## config.mk

```make
export PLATFORM = ihp-sg13g2
export DESIGN_NAME = branch_resolve
export DESIGN_NICKNAME = d
export VERILOG_FILES = /design/src/rtl/branch_resolve.sv
export SDC_FILE = /design/constraint.sdc
export NUM_CORES = 1
export LEC_CHECK = 0
export BUFFER_PORTS_ARGS = -buffer_cell sg13g2_buf_1
export CAP_MARGIN = 20
export CORE_ASPECT_RATIO = 1.1
export CORE_MARGIN = 22
export CORE_UTILIZATION = 51
export DETAILED_ROUTE_END_ITERATION = 8
export GPL_TIMING_DRIVEN = 0
export PLACE_DENSITY = 0.73
export SYNTH_ARGS = -nofsm -noshare
export SYNTH_HDL_FRONTEND = slang
export SYNTH_SLANG_ARGS = --single-unit
```

## constraint.sdc

```tcl
create_clock -name CLK -period 3 [get_ports CLK]
set_clock_uncertainty 0.15 [all_clocks]
set_input_delay 0.6 -clock CLK [delete_from_list [all_inputs] [get_ports CLK]]
set_output_delay 0.6 -clock CLK [all_outputs]
set_load 0.02 [all_outputs]
```

## src/rtl/branch_resolve.sv

```systemverilog
// branch_resolve: DLX ID-stage branch evaluation and fetch redirect; DLX_DELAY_SLOT_EN ties FLUSH low
module branch_resolve #(
   parameter int DPFLAG = 0,
   parameter     GROUP  = "AUTO"
) (
   input  logic        CLK,
   input  logic        RESET_N,
   input  logic        BR_VALID,
   input  logic [2:0]  BR_COND,
   input  logic [25:0] BR_OFFSET,
   input  logic [31:0] PC_PLUS4,
   input  logic        OPND_RDY,
   input  logic        A_LT,
   input  logic        A_LE,
   input  logic        A_GT,
   input  logic        A_GE,
   input  logic        A_EQ,
   input  logic        A_NE,
   input  logic        KILL,
   input  logic        REDIR_READY,
   output logic        BR_READY,
   output logic        REDIR_VALID,
   output logic [31:0] REDIR_PC,
   output logic        TAKEN,
   output logic        FLUSH,
   output logic        BR_ERR
);
   typedef enum logic [1:0] {IDLE, WAIT, REDIR} state_t;
   state_t      state_q, state_d;
   logic [2:0]  cond_q, cond_d, cond;
   logic [25:0] off_q, off_d, off;
   logic [31:0] pc4_q, pc4_d, pc4, redir_pc_q, redir_pc_d, target;
   logic        taken_q, taken_d, flush_q, flush_d, err_q, err_d, hit, accept;
   // Select live or latched branch fields, resolve the condition and form the target
   always_comb begin
      cond   = (state_q == WAIT) ? cond_q : BR_COND;
      off    = (state_q == WAIT) ? off_q : BR_OFFSET;
      pc4    = (state_q == WAIT) ? pc4_q : PC_PLUS4;
      hit    = (cond == 3'b000) ? A_EQ :
               (cond == 3'b001) ? A_NE :
               (cond == 3'b010) ? A_LT :
               (cond == 3'b011) ? A_LE :
               (cond == 3'b100) ? A_GT :
               (cond == 3'b101) ? A_GE :
               (cond == 3'b110);
      target = pc4 + ((cond == 3'b110) ? {{6{off[25]}}, off} : {{16{off[15]}}, off[15:0]});
      accept = !KILL && OPND_RDY && ((state_q == IDLE && BR_VALID) || state_q == WAIT);
   end
   // Next state, operand-wait latches and the one-cycle result pulses
   always_comb begin
      state_d    = state_q;
      cond_d     = cond_q;
      off_d      = off_q;
      pc4_d      = pc4_q;
      redir_pc_d = redir_pc_q;
      taken_d    = 1'b0;
      err_d      = 1'b0;
      case (state_q)
         IDLE: if (BR_VALID && !KILL && !OPND_RDY) begin
            state_d = WAIT;
            cond_d  = BR_COND;
            off_d   = BR_OFFSET;
            pc4_d   = PC_PLUS4;
         end
         WAIT: if (KILL) state_d = IDLE;
         REDIR: if (KILL || REDIR_READY) state_d = IDLE;
         default: state_d = IDLE;
      endcase
      if (accept) begin
         taken_d = hit;
         err_d   = (cond == 3'b111);
         state_d = hit ? REDIR : IDLE;
         if (hit) redir_pc_d = target;
      end
`ifdef DLX_DELAY_SLOT_EN
      flush_d = 1'b0;
`else
      flush_d = taken_d;
`endif
   end
   // State and output registers, cleared asynchronously
   always_ff @(posedge CLK or negedge RESET_N) begin
      if (!RESET_N) begin
         state_q    <= IDLE;
         cond_q     <= '0;
         off_q      <= '0;
         pc4_q      <= '0;
         redir_pc_q <= '0;
         taken_q    <= 1'b0;
         flush_q    <= 1'b0;
         err_q      <= 1'b0;
      end else begin
         state_q    <= state_d;
         cond_q     <= cond_d;
         off_q      <= off_d;
         pc4_q      <= pc4_d;
         redir_pc_q <= redir_pc_d;
         taken_q    <= taken_d;
         flush_q    <= flush_d;
         err_q      <= err_d;
      end
   end
   assign BR_READY    = accept;
   assign REDIR_VALID = (state_q == REDIR);
   assign REDIR_PC    = redir_pc_q;
   assign TAKEN       = taken_q;
   assign FLUSH       = flush_q;
   assign BR_ERR      = err_q;
endmodule

```

# Word-level counts from Yosys, hierarchy flattened
# Cells that the tools add are included.
[totals]
elab_cells = 52
reg_bits = 97
input_bits = 73
out_inout_bits = 37
[classes]
muxes = 18
n_reduce_logical = 14
eq_ne = 12
addsub = 1
[ops]
columns = ["op", "n"]
rows = [
  ["$mux W32", 2],
  ["$add A32 B32 Y32", 1],
  ["$mux W26", 1],
  ["$eq A3 B3 Y1 const B", 4],
  ["$mux W2", 5],
  ["$mux W1", 8],
  ["$eq A3 B2 Y1 const B", 2],
  ["$ne A3 B2 Y1 const B", 2],
  ["$pmux W2 S3", 1],
  ["$logic_and A1 B1 Y1", 5],
  ["$reduce_and A2 Y1", 2],
  ["$eq A3 B1 Y1 const B", 1],
  ["$logic_not A3 Y1", 1],
  ["$mux W3", 1],
  ["$ne A3 B3 Y1 const B", 1],
  ["$reduce_and A3 Y1", 1],
  ["$eq A2 B1 Y1 const B", 1],
  ["$eq A2 B2 Y1 const B", 1],
  ["$logic_not A1 Y1", 2],
  ["$logic_not A2 Y1", 1],
  ["$logic_or A1 B1 Y1", 2],
]

# Logic depth before layout (Yosys ltp)
# Gate-level depths: netlist of run 1.
[logic_depth]
ltp_word = 11
ltp_mapped = 20
mapped_depth_nobuf = 15

# Least setup slack after synthesis of run 1
# No wires, ideal clock.
[synth_path]
kind = "input to register"
start = "in PC_PLUS4[2]"
end = "reg redir_pc_q[26] (netlist: REDIR_PC[26])"
stages = 14
setup_time_ns = 0.122
path_buffers = 1
slack_ns = 0.307
t_required_ns = 2.728
arrival_time_ns = 2.421
cell_sequence = "buf_1 > xnor2_1 > o21ai_1 > nand3_1 > o21ai_1 > a21oi_1 > a221oi_1 > a221oi_1 > a221oi_1 > nor2_2 > a21oi_2 > mux2_1 > xnor2_1 > mux2_1"
[synth_between]
elab_chain_len = 2
[synth_rtl]
columns = ["item", "line_no", "text"]
rows = [
  ["start, declared", "11", "input logic [31:0] PC_PLUS4,"],
  ["$mux W32", "38", "pc4 = (state_q == WAIT) ? pc4_q : PC_PLUS4;"],
  ["$add A32 B32 Y32", "46", "target = pc4 + ((cond == 3'b110) ? {{6{off[25]}}, off} : {{16{off[15]}}, off[15:0]});"],
  ["end signal, assigned", "97", "redir_pc_q <= redir_pc_d;"],
  ["end, declared", "32", "logic [31:0] pc4_q, pc4_d, pc4, redir_pc_q, redir_pc_d, target;"],
]
# No other way between the ends.
# A chain may end at the register's enable or synchronous reset.

# Worst setup path in the final report of run 1
[layout_path]
start = "reg state_q[1]"
end = "reg redir_pc_q[28] (netlist: REDIR_PC[28])"
[layout_between]
elab_chain_len = 10
elab_cells_between_ends = 24
classes_between = "add/sub: 1; eq/ne: 7; mux: 10; reduce/logical: 6"
[layout_rtl]
columns = ["item", "line_no", "text"]
rows = [
  ["start, declared", "29", "state_t state_q, state_d;"],
  ["start signal, assigned", "93", "state_q <= state_d;"],
  ["branches (longest 10 deep; another with $add A32 B32 Y32)", "n/a", ""],
]
# Several ways; the timed one is not identified.

==> impl_metrics.csv, run 1 <==
group,metric,value,unit
pwr,p_per_area,327,nW/um^2
cts,ctsHoldBuffers,0,
die,ios,110,
finish,final_core_utilization,63.2,%
pwr,peakVddDrop,3390,uV
cts,clkLatencyLatePin,0.31,ns
critical_path,cp-end-kind,"register",
critical_path,crit_type,"register to register",
global_routing,antenna_found_initial,0,
synthesis,synthTopCellsByCount,"100 x mux2_1, 97 x dfrbpq_1, 80 x o21ai_1, 77 x nand2_1, 52 x a21oi_1",
cts,cts_tree,"done",
job,maxCapViolations,0,
global_routing,grt_pass1_wl,42000,um
critical_path,regToRegSetupSlack,0.07,ns
routing,wirelength,28500,um
die,rows,42,
synthesis,netlist-cell-type-count,37,
global_routing,grt_pass1_vias,6094,
sta,timing.fmax,341,MHz
cts,clk_pin_slew,0.03,ns
cts,ctsRootBufferMaster,"buf_8",
die,die_y,207,um
pwr,p_comb_share,25.1,%
global_routing,gr-total-overflow,0,
synthesis,synth.largest_area_cell,"dfrbpq_1",
synthesis,synth_warnings,1,
place,place_ws,-0.974,ns
routing,drc_errors,0,
sta,relSlewSlack,81.7,%
die,die_w,192,um
synthesis,synth_area,12300,sq um
finish,synthToLayoutAreaGrowth,20.3,%
pwr,p_sw_share,25.5,%
finish,diodes,0,
place,placed_cells,930,
synthesis,synth-seq-cells,97,
cts,cts_buffers,17,
synthesis,synth_nets,858,
synthesis,syn_area_per_cell,15.7,sq um
pwr,power.switching,1230,uW
global_routing,grt_max_degree,17,
cts,cts_num_sinks,97,
critical_path,crit_fanout,8,
place,place_hpwl,22200,um
die,tap-cell-count,0,
die,initial_core_util,52.5,%
pwr,seqPwrFrac,49.4,%
finish,final_nets,1058,
sta,setup_viol,0,
routing,drtIter0Drc,273,
sta,final.setup.worst_slack,0.0691,ns
routing,ant_nets,0,
sta,slew_viol_final,0,
outcome,status,"finished, violations left",
cts,htreeDepth,4,
routing,routedWlPerCell,28.6,um
finish,drive_gt1_share,7.82,%
outcome,failed_checks,"fanout limit",
sta,tightest_slew,0.460,ns
place,gp_congestion,0.531,
global_routing,grt_use_total,9.49,%
synthesis,synth.top_cell.area_share,38.5,%
sta,post-route-period-util,97.7,%
critical_path,crit_path_start_kind,"register",
routing,via_per_inst,6.25,
synthesis,synth-seq-area-share,38.5,%
pwr,leakage,0.632,uW
synthesis,syn_inst,785,
sta,hold_viol_final,0,
critical_path,worstPathRequired,3.03,ns
min_path,min_path_type,"register to register",
pwr,pwr-share-clk,25.5,%
sta,holdWs,0.129,ns
cts,clock_path_buffers,2,
finish,finalNonFillerCells,998,
critical_path,cp_data_arrival_time,2.96,ns
die,core,23500,sq um
sta,drv_fanout,1,
place,io_buffer_count,99,
routing,drt-pass1-iter-count,4,
sta,period_minus_slack,2.93,ns
synthesis,synth_most_common_cell,"mux2_1",
pwr,p_int,3610,uW
die,fp.dieArea,39800,sq um
routing,vias,6239,
synthesis,synth.area.top_cells,"dfrbpq_1 39%, mux2_1 15%, o21ai_1 5.9%",
synthesis,synthFlopType,"dfrbpq_1",
==> metrics by stage <==
step / area (sq um) / TNS [ns] / total power [uW]
floorplan: 12300 / 0 / 3190
CTS: 14400 / 0 / 4810
global route: 14800 / -0.254 / 5050
finish: 14800 / 0 / 4840
detailed placement: 13400 / -29.80 / 3550
global placement: 13000 / -27.15 / 3520
==> what timing repair did <==
| action | CTS | global route |
|---|---|---|
| setup buffers | 9 | 29 |
| resized for setup | 31 | 28 |
| pin swaps | 10 | 25 |
| cloned | 0 | 0 |
| endpoints found under the setup margin | 35 | 27 |
==> metal layers <==
layer   up-vias  routed length (um)  track usage [%]
Metal5        -                   0                0
Metal1     3207                   -                -
Metal3      196               12700             14.9
Metal2     2836               14500             23.9
Metal4        0                1350            0.204
==> power by group through the flow <==
stage                     combinational (uW)  clock, uW  sequential, uW
after floorplan                          704          0            2490
after global placement                  1110          0            2410
after detailed placement                1140          0            2410
after CTS                               1170       1240            2400
after global routing                    1330       1290            2430
final                                   1220       1230            2400
==> kinds of logic (layout without fill, tap and decap cells) <==
group / Yosys count / in the layout / synth area share, %
AND/OR/NAND/NOR: 261 / 261 / 18.0
flip-flops: 97 / 97 / 38.5
AO/OA/AOI/OAI: 169 / 169 / 13.6
XOR/XNOR: 72 / 72 / 8.48
multiplexers: 104 / 104 / 15.5
buffers and inverters: 82 / 295 / 5.86
==> flip-flops by register name, summed over array words and instances, names as in the netlist <==
register / flops
REDIR_PC: 32
pc4_q: 32
off_q: 26
cond_q: 3
state_q: 2
BR_ERR: 1
FLUSH: 1
==> cell usage in the layout, fill, tap and decap left out, types with 12 or more instances in the layout <==
master | synthesis | final
nand2b_1 | 17 | 16
or2_1 | 13 | 13
mux2_1 | 100 | 100
nor2_1 | 50 | 48
dfrbpq_1 | 97 | 95
nand2_1 | 77 | 77
and2_1 | 16 | 16
inv_1 | 21 | 36
a221oi_1 | 14 | 14
buf_16 | 1 | 22
nand3_1 | 32 | 32
buf_1 | 45 | 202
a21o_1 | 12 | 12
nor3_1 | 25 | 24
xor2_1 | 28 | 28
buf_2 | 5 | 20
a21oi_1 | 52 | 47
xnor2_1 | 44 | 44
o21ai_1 | 80 | 80
==> cell type report <==
cell class | count | area (sq um)
Buffer | 59 | 631
Clock buffer | 17 | 749
Clock inverter | 15 | 81.6
Fill cell | 1250 | 8640
Inverter | 21 | 114
Multi-Input combinational cell | 606 | 6910
Sequential cell | 97 | 4760
Timing Repair Buffer | 183 | 1580
==> path summary, 6_finish.rpt <==
| check | endpoint | startpoint | depth (start not counted) |
|---|---|---|---|
| worst min-delay path | REDIR_PC[30]$_DFFE_PN0P_ | REDIR_PC[30]$_DFFE_PN0P_ | 2 |
| worst max register to register | REDIR_PC[28]$_DFFE_PN0P_ | state_q[1]$_DFFE_PN0P_ | 20 |
| worst min register to register | REDIR_PC[30]$_DFFE_PN0P_ | REDIR_PC[30]$_DFFE_PN0P_ | 2 |
| max in group asynchronous | off_q[3]$_DFFE_PN0P_ | RESET_N | 4 |
| min in group asynchronous | off_q[24]$_DFFE_PN0P_ | RESET_N | 3 |
| worst max-delay path | REDIR_PC[28]$_DFFE_PN0P_ | state_q[1]$_DFFE_PN0P_ | 20 |
==> worst max-delay path, stage by stage, from the launching register on <==
cell	delay, ns
dfrbpq_2	0.19
nand2b_2	0.13
buf_8	0.10
buf_16	0.07
buf_16	0.08
mux2_2	0.16
buf_1	0.12
nand4_1	0.19
a21oi_1	0.18
nand2b_2	0.13
buf_2	0.09
nor4_1	0.04
a221oi_1	0.24
a221oi_1	0.16
nor2_2	0.15
a21oi_2	0.12
buf_2	0.11
nor3_1	0.10
nand2b_1	0.12
xnor2_1	0.08
o21ai_1	0.08
Power figures use the tool's default switching activity.
==> run 2: changes to the inputs <==
PLACE_DENSITY = 0.71   (was 0.73)
==> impl_metrics.csv, run 2 (same netlist as run 1, synthesis figures left out) <==
group,metric,value,unit
finish,drive_gt1_share,7.69,%
routing,vias,6315,
pwr,p_int,3610,uW
sta,drv_fanout,1,
critical_path,critPathLaunch,"state_q[1]$_DFFE_PN0P_",
finish,finalNonFillerCells,1001,
min_path,hold_end,"REDIR_PC[30]$_DFFE_PN0P_",
sta,post-route-period-util,96.4,%
sta,hold_viol_final,0,
routing,wirelength,28800,um
place,place_hpwl,22900,um
min_path,hold_start,"REDIR_PC[30]$_DFFE_PN0P_",
routing,wl_metal2,14800,um
critical_path,max_stage_delay,0.20,ns
place,placed_cells,933,
finish,synthToLayoutAreaGrowth,20.4,%
cts,clock_path_buffers,2,
place,gp_congestion,0.537,
place,io_buffer_count,99,
pwr,p_per_area,327,nW/um^2
critical_path,rr_worst_depth,25,
die,fp.dieArea,39800,sq um
critical_path,cp_num_buf_inv,10,
routing,routedWlPerCell,28.8,um
critical_path,cp-end-kind,"register",
global_routing,gr-total-overflow,0,
finish,final_cell_mix,"207 x buf_1, 98 x mux2_1, 96 x dfrbpq_1, 80 x o21ai_1, 77 x nand2_1",
sta,slew_viol_final,0,
routing,drc_errors,0,
cts,clkLatencyLatePin,0.30,ns
place,place_ws,-0.953,ns
pwr,p_sw_share,25.5,%
global_routing,grt_pass1_wl,42600,um
sta,period_minus_slack,2.89,ns
pwr,pwr-share-clk,25.5,%
routing,drt-pass1-iter-count,4,
finish,diodes,0,
routing,drtIter0Drc,266,
routing,dr_wl_metal3,12800,um
die,core,23500,sq um
critical_path,crit_type,"register to register",
pwr,p_comb_share,25.1,%
critical_path,cp_data_arrival_time,2.92,ns
cts,clk_pin_slew,0.03,ns
finish,mostFrequentLayoutCell,"buf_1",
sta,timing.fmax,346,MHz
die,tap-cell-count,0,
critical_path,cp_top_family,"compound AO/OA/AOI/OAI gates",
sta,setup_viol,0,
cts,htreeDepth,4,
routing,via_per_inst,6.31,
global_routing,grt_max_degree,17,
pwr,peakVddDrop,4350,uV
cts,ctsRootBufferMaster,"buf_8",
sta,relSlewSlack,84.8,%
critical_path,worstPathRequired,3.03,ns
routing,ant_nets,0,
die,initial_core_util,52.5,%
pwr,leakage,0.647,uW
critical_path,path_common_cell,"o21ai_1",
global_routing,grt_pass1_vias,6159,
min_path,hold_depth,2,
min_path,min_path_type,"register to register",
sta,tightest_slew,0.381,ns
die,ios,110,
routing,top_layer_used,"Metal5",
global_routing,grt_use_total,9.59,%
cts,cts_num_sinks,97,
finish,final_nets,1061,
critical_path,rr_startpoint,"state_q[1]$_DFFE_PN0P_",
die,rows,42,
pwr,seqPwrFrac,49.5,%
global_routing,antenna_found_initial,0,
cts,cts_buffers,17,
die,die_y,207,um
cts,cts_tree,"done",
routing,metal4_length,1240,um
critical_path,r2r_end,"REDIR_PC[29]$_DFFE_PN0P_",
critical_path,crit_slowest_cell,"dfrbpq_2",
job,maxCapViolations,0,
critical_path,regToRegSetupSlack,0.11,ns
critical_path,crit_path_start_kind,"register",
sta,rsz0062_at_grt,"true",
die,die_w,192,um
outcome,failed_checks,"fanout limit",
pwr,power.switching,1240,uW
outcome,status,"finished, violations left",
critical_path,crit_fanout,8,
sta,final.setup.worst_slack,0.109,ns
==> run 2: cell types whose count changed in the layout (fill, tap and decap cells not counted), moves of 2 or more <==
cell,change
mux2_1,-2
mux2_2,+2
buf_4,+2
buf_2,-4
buf_1,+5
==> run 2: layout make-up <==
type                       instances  area (sq um)
buffer                            60           648
clock buffer                      17           749
clock inverter                    15          81.6
fill                            1189          8630
inverter                          21           114
multi-input combinational        606          6920
sequential                        97          4750
timing repair buffer             185          1570
==> run 2: metrics by stage <==
stage / instance area [sq um] / total power, uW / hold slack, ns / utilization (%) / TNS, ns
3_3_place_gp: 13000 / 3520 / 0.119 / 55.6 / -31.48
3_5_place_dp: 13400 / 3560 / 0.125 / 57.1 / -30.29
2_1_floorplan: 12300 / 3190 / 0.122 / - / 0
5_1_grt: 14800 / 5050 / 0.144 / 63.2 / -0.0751
6_report: 14800 / 4850 / 0.129 / 63.2 / 0
4_1_cts: 14400 / 4810 / 0.133 / 61.2 / 0
==> run 2: layer usage <==
layer	global-route usage, %	vias up
Metal5	0	-
Metal4	0.0793	3
Metal3	15.3	201
Metal2	24.0	2890
Metal1	-	3221
==> run 2: power groups by stage <==
stage | registers [uW] | logic (uW) | clock network (uW)
after floorplan | 2490 | 704 | 0
after global placement | 2410 | 1110 | 0
after detailed placement | 2410 | 1140 | 0
after CTS | 2400 | 1170 | 1250
after global routing | 2430 | 1330 | 1290
final | 2400 | 1210 | 1230
==> run 2: worst max-delay path by stage <==
stage | endpoint | slack [ns] | cells after the start
2_1_floorplan | REDIR_PC[26]$_DFFE_PN0P_ | 0.31 | 14
3_3_place_gp | REDIR_PC[27]$_DFFE_PN0P_ | -0.35 | 1
3_5_place_dp | REDIR_PC[10]$_DFFE_PN0P_ | -0.95 | 20
4_1_cts | REDIR_PC[29]$_DFFE_PN0P_ | 0.02 | 24
5_1_grt | REDIR_PC[29]$_DFFE_PN0P_ | -0.05 | 26
6_report | REDIR_PC[29]$_DFFE_PN0P_ | 0.11 | 25
==> run 2: worst min-delay path, cell delays in order (launching register included) <==
cell and delay, ns:
dfrbpq_1 0.17, nand2_1 0.03, o21ai_1 0.04
==> run 2: repair_timing <==
item	CTS	global route
gates resized for setup	27	31
hold buffers	0	0
setup endpoints to repair	35	29
pin swaps	7	24
setup buffers	7	30
==> run 3: changes to the inputs <==
CORE_MARGIN = default   (was 22)
==> impl_metrics.csv, run 3 (same netlist as run 1, synthesis figures left out) <==
group,metric,value,unit
place,gp_congestion,0.485,
die,rows,42,
pwr,p_comb_share,24.9,%
routing,drtIter0Drc,459,
sta,period_minus_slack,2.89,ns
cts,cts_tree,"done",
outcome,failed_checks,"fanout limit",
sta,relSlewSlack,84.3,%
routing,dr_wl_metal3,12800,um
critical_path,worstPathRequired,3.02,ns
critical_path,crit_fanout,8,
min_path,hold_end,"REDIR_PC[1]$_DFFE_PN0P_",
critical_path,crit_type,"register to register",
min_path,min_path_type,"register to register",
die,die_w,183,um
finish,diodes,0,
routing,drc_errors,0,
finish,finalNonFillerCells,992,
place,place_hpwl,22500,um
critical_path,path_cells,"buf_8, nor2b_2, buf_8, buf_2, buf_2, buf_4, a221oi_1, nand2b_1, buf_4, a21oi_2, o21ai_1, buf_2, o21ai_1, o21ai_1, nand3_1, a21oi_2, o21ai_1, buf_1, nand2b_1, a22oi_1, xor2_1, o21ai_1",
sta,drv_fanout,1,
sta,slew_viol_final,0,
die,tap-cell-count,0,
critical_path,path_common_cell,"o21ai_1",
routing,wirelength,28800,um
die,core,23500,sq um
critical_path,regToRegSetupSlack,0.11,ns
global_routing,gr-total-overflow,0,
routing,wl_metal2,14600,um
pwr,p_per_area,327,nW/um^2
place,io_buffer_count,99,
finish,ff_latch_area,4750,sq um
die,ios,110,
global_routing,grt_pass1_wl,42700,um
cts,clock_path_buffers,2,
global_routing,grt_pass1_vias,6230,
pwr,seqPwrFrac,49.7,%
pwr,peakVddDrop,3900,uV
critical_path,cp-end-kind,"register",
finish,synthToLayoutAreaGrowth,19.7,%
critical_path,max_stage_delay,0.21,ns
routing,drt-pass1-iter-count,5,
global_routing,grt_max_degree,17,
pwr,p_sw_share,25.4,%
job,maxCapViolations,0,
cts,ctsHoldBuffers,0,
finish,final_cell_mix,"197 x buf_1, 99 x mux2_1, 96 x dfrbpq_1, 80 x o21ai_1, 77 x nand2_1",
sta,tightest_slew,0.394,ns
place,placed_cells,932,
finish,mostFrequentLayoutCell,"buf_1",
critical_path,cp_data_arrival_time,2.91,ns
routing,via_per_inst,6.49,
pwr,pwr-share-clk,25.4,%
finish,drive_gt1_share,7.76,%
min_path,hold_start,"REDIR_PC[1]$_DFFE_PN0P_",
cts,ctsRootBufferMaster,"buf_8",
sta,tns,0,ns
die,die_y,198,um
pwr,power.switching,1220,uW
critical_path,crit_slowest_cell,"a221oi_1",
cts,htreeDepth,4,
global_routing,grt_use_total,10.5,%
pwr,p_int,3600,uW
min_path,hold_depth,2,
sta,timing.fmax,346,MHz
cts,clkLatencyLatePin,0.30,ns
cts,cts_buffers,17,
finish,fill_cells,1223,
critical_path,rr_startpoint,"state_q[0]$_DFFE_PN0P_",
cts,cts_num_sinks,97,
finish,final_nets,1052,
die,initial_core_util,52.5,%
routing,metal4_length,1350,um
pwr,leakage,0.643,uW
global_routing,antenna_found_initial,0,
routing,routedWlPerCell,29.0,um
outcome,status,"finished, violations left",
sta,hold_viol_final,0,
finish,final_core_utilization,62.9,%
die,fp.dieArea,36300,sq um
routing,vias,6437,
critical_path,rr_worst_depth,22,
finish,multiInputGateArea,6920,sq um
critical_path,r2r_end,"REDIR_PC[29]$_DFFE_PN0P_",
routing,ant_nets,0,
sta,setup_viol,0,
sta,post-route-period-util,96.3,%
cts,clk_pin_slew,0.03,ns
critical_path,crit_path_start_kind,"register",
-- run 3: cell types whose count changed in the layout (fill, tap and decap cells not counted), sizes merged --
cell / delta
buf: -9
-- run 3: final cells by class --
class | count | area share, %
inverters | 21 | 0.775
flip-flops and latches | 97 | 32.2
plain buffers | 59 | 4.28
clock inverters | 15 | 0.553
clock buffers | 17 | 5.08
multi-input cells | 606 | 46.9
repair buffers | 177 | 10.2
-- run 3: metrics by stage --
| stage | hold WS (ns) | setup slack (ns) | area [sq um] | power (uW) |
|---|---|---|---|---|
| 2_1_floorplan | 0.122 | 0.307 | 12300 | 3190 |
| 3_3_place_gp | 0.119 | -0.330 | 13000 | 3510 |
| 6_report | 0.129 | 0.110 | 14800 | 4820 |
| 5_1_grt | 0.150 | -0.0570 | 14800 | 5040 |
| 3_5_place_dp | 0.125 | -1.00 | 13400 | 3550 |
| 4_1_cts | 0.133 | 0.00721 | 14400 | 4800 |
-- run 3: worst max path at each step --
stage	start	endpoint	slack [ns]	cells after the start
floorplan	PC_PLUS4[2]	REDIR_PC[26]$_DFFE_PN0P_	0.31	14
global placement	RESET_N	FLUSH$_DFF_PN0_	-0.33	1
detailed placement	state_q[1]$_DFFE_PN0P_	REDIR_PC[6]$_DFFE_PN0P_	-1.00	21
CTS	state_q[0]$_DFFE_PN0P_	REDIR_PC[31]$_DFFE_PN0P_	0.007	22
global route	state_q[0]$_DFFE_PN0P_	REDIR_PC[29]$_DFFE_PN0P_	-0.06	22
finish	state_q[0]$_DFFE_PN0P_	REDIR_PC[29]$_DFFE_PN0P_	0.11	22
-- run 3: critical path, delay by kind of cell (launching register included) --
kind,cells,cell delay (ns)
flip-flops,1,0.18
buffers and inverters,8,0.86
AND/OR/NAND/NOR,4,0.46
AO/OA/AOI/OAI,9,0.97
XOR/XNOR,1,0.13
-- run 3: power groups by stage --
stage                     combinational [uW]  clock [uW]  sequential [uW]
after global routing                    1310        1290             2430
after CTS                               1160        1240             2400
final                                   1200        1220             2400
after global placement                  1100           0             2410
after detailed placement                1140           0             2410
after floorplan                          704           0             2490
-- run 3: per-layer routing --
metal / GRT usage, % / up-vias / part of all wire, %
Metal1: - / 3200 / -
Metal2: 26.4 / 3000 / 51
Metal3: 16.5 / 230 / 44
Metal4: 0 / 7 / 4.7
Metal5: 0 / - / 0.27
-- run 3: repair_timing --
| item | CTS | global route |
|---|---|---|
| resized for setup | 30 | 29 |
| setup buffers | 7 | 23 |
| setup endpoints to repair | 35 | 29 |
| pin swaps | 8 | 22 |
| endpoints found under the hold margin | 0 | 0 |
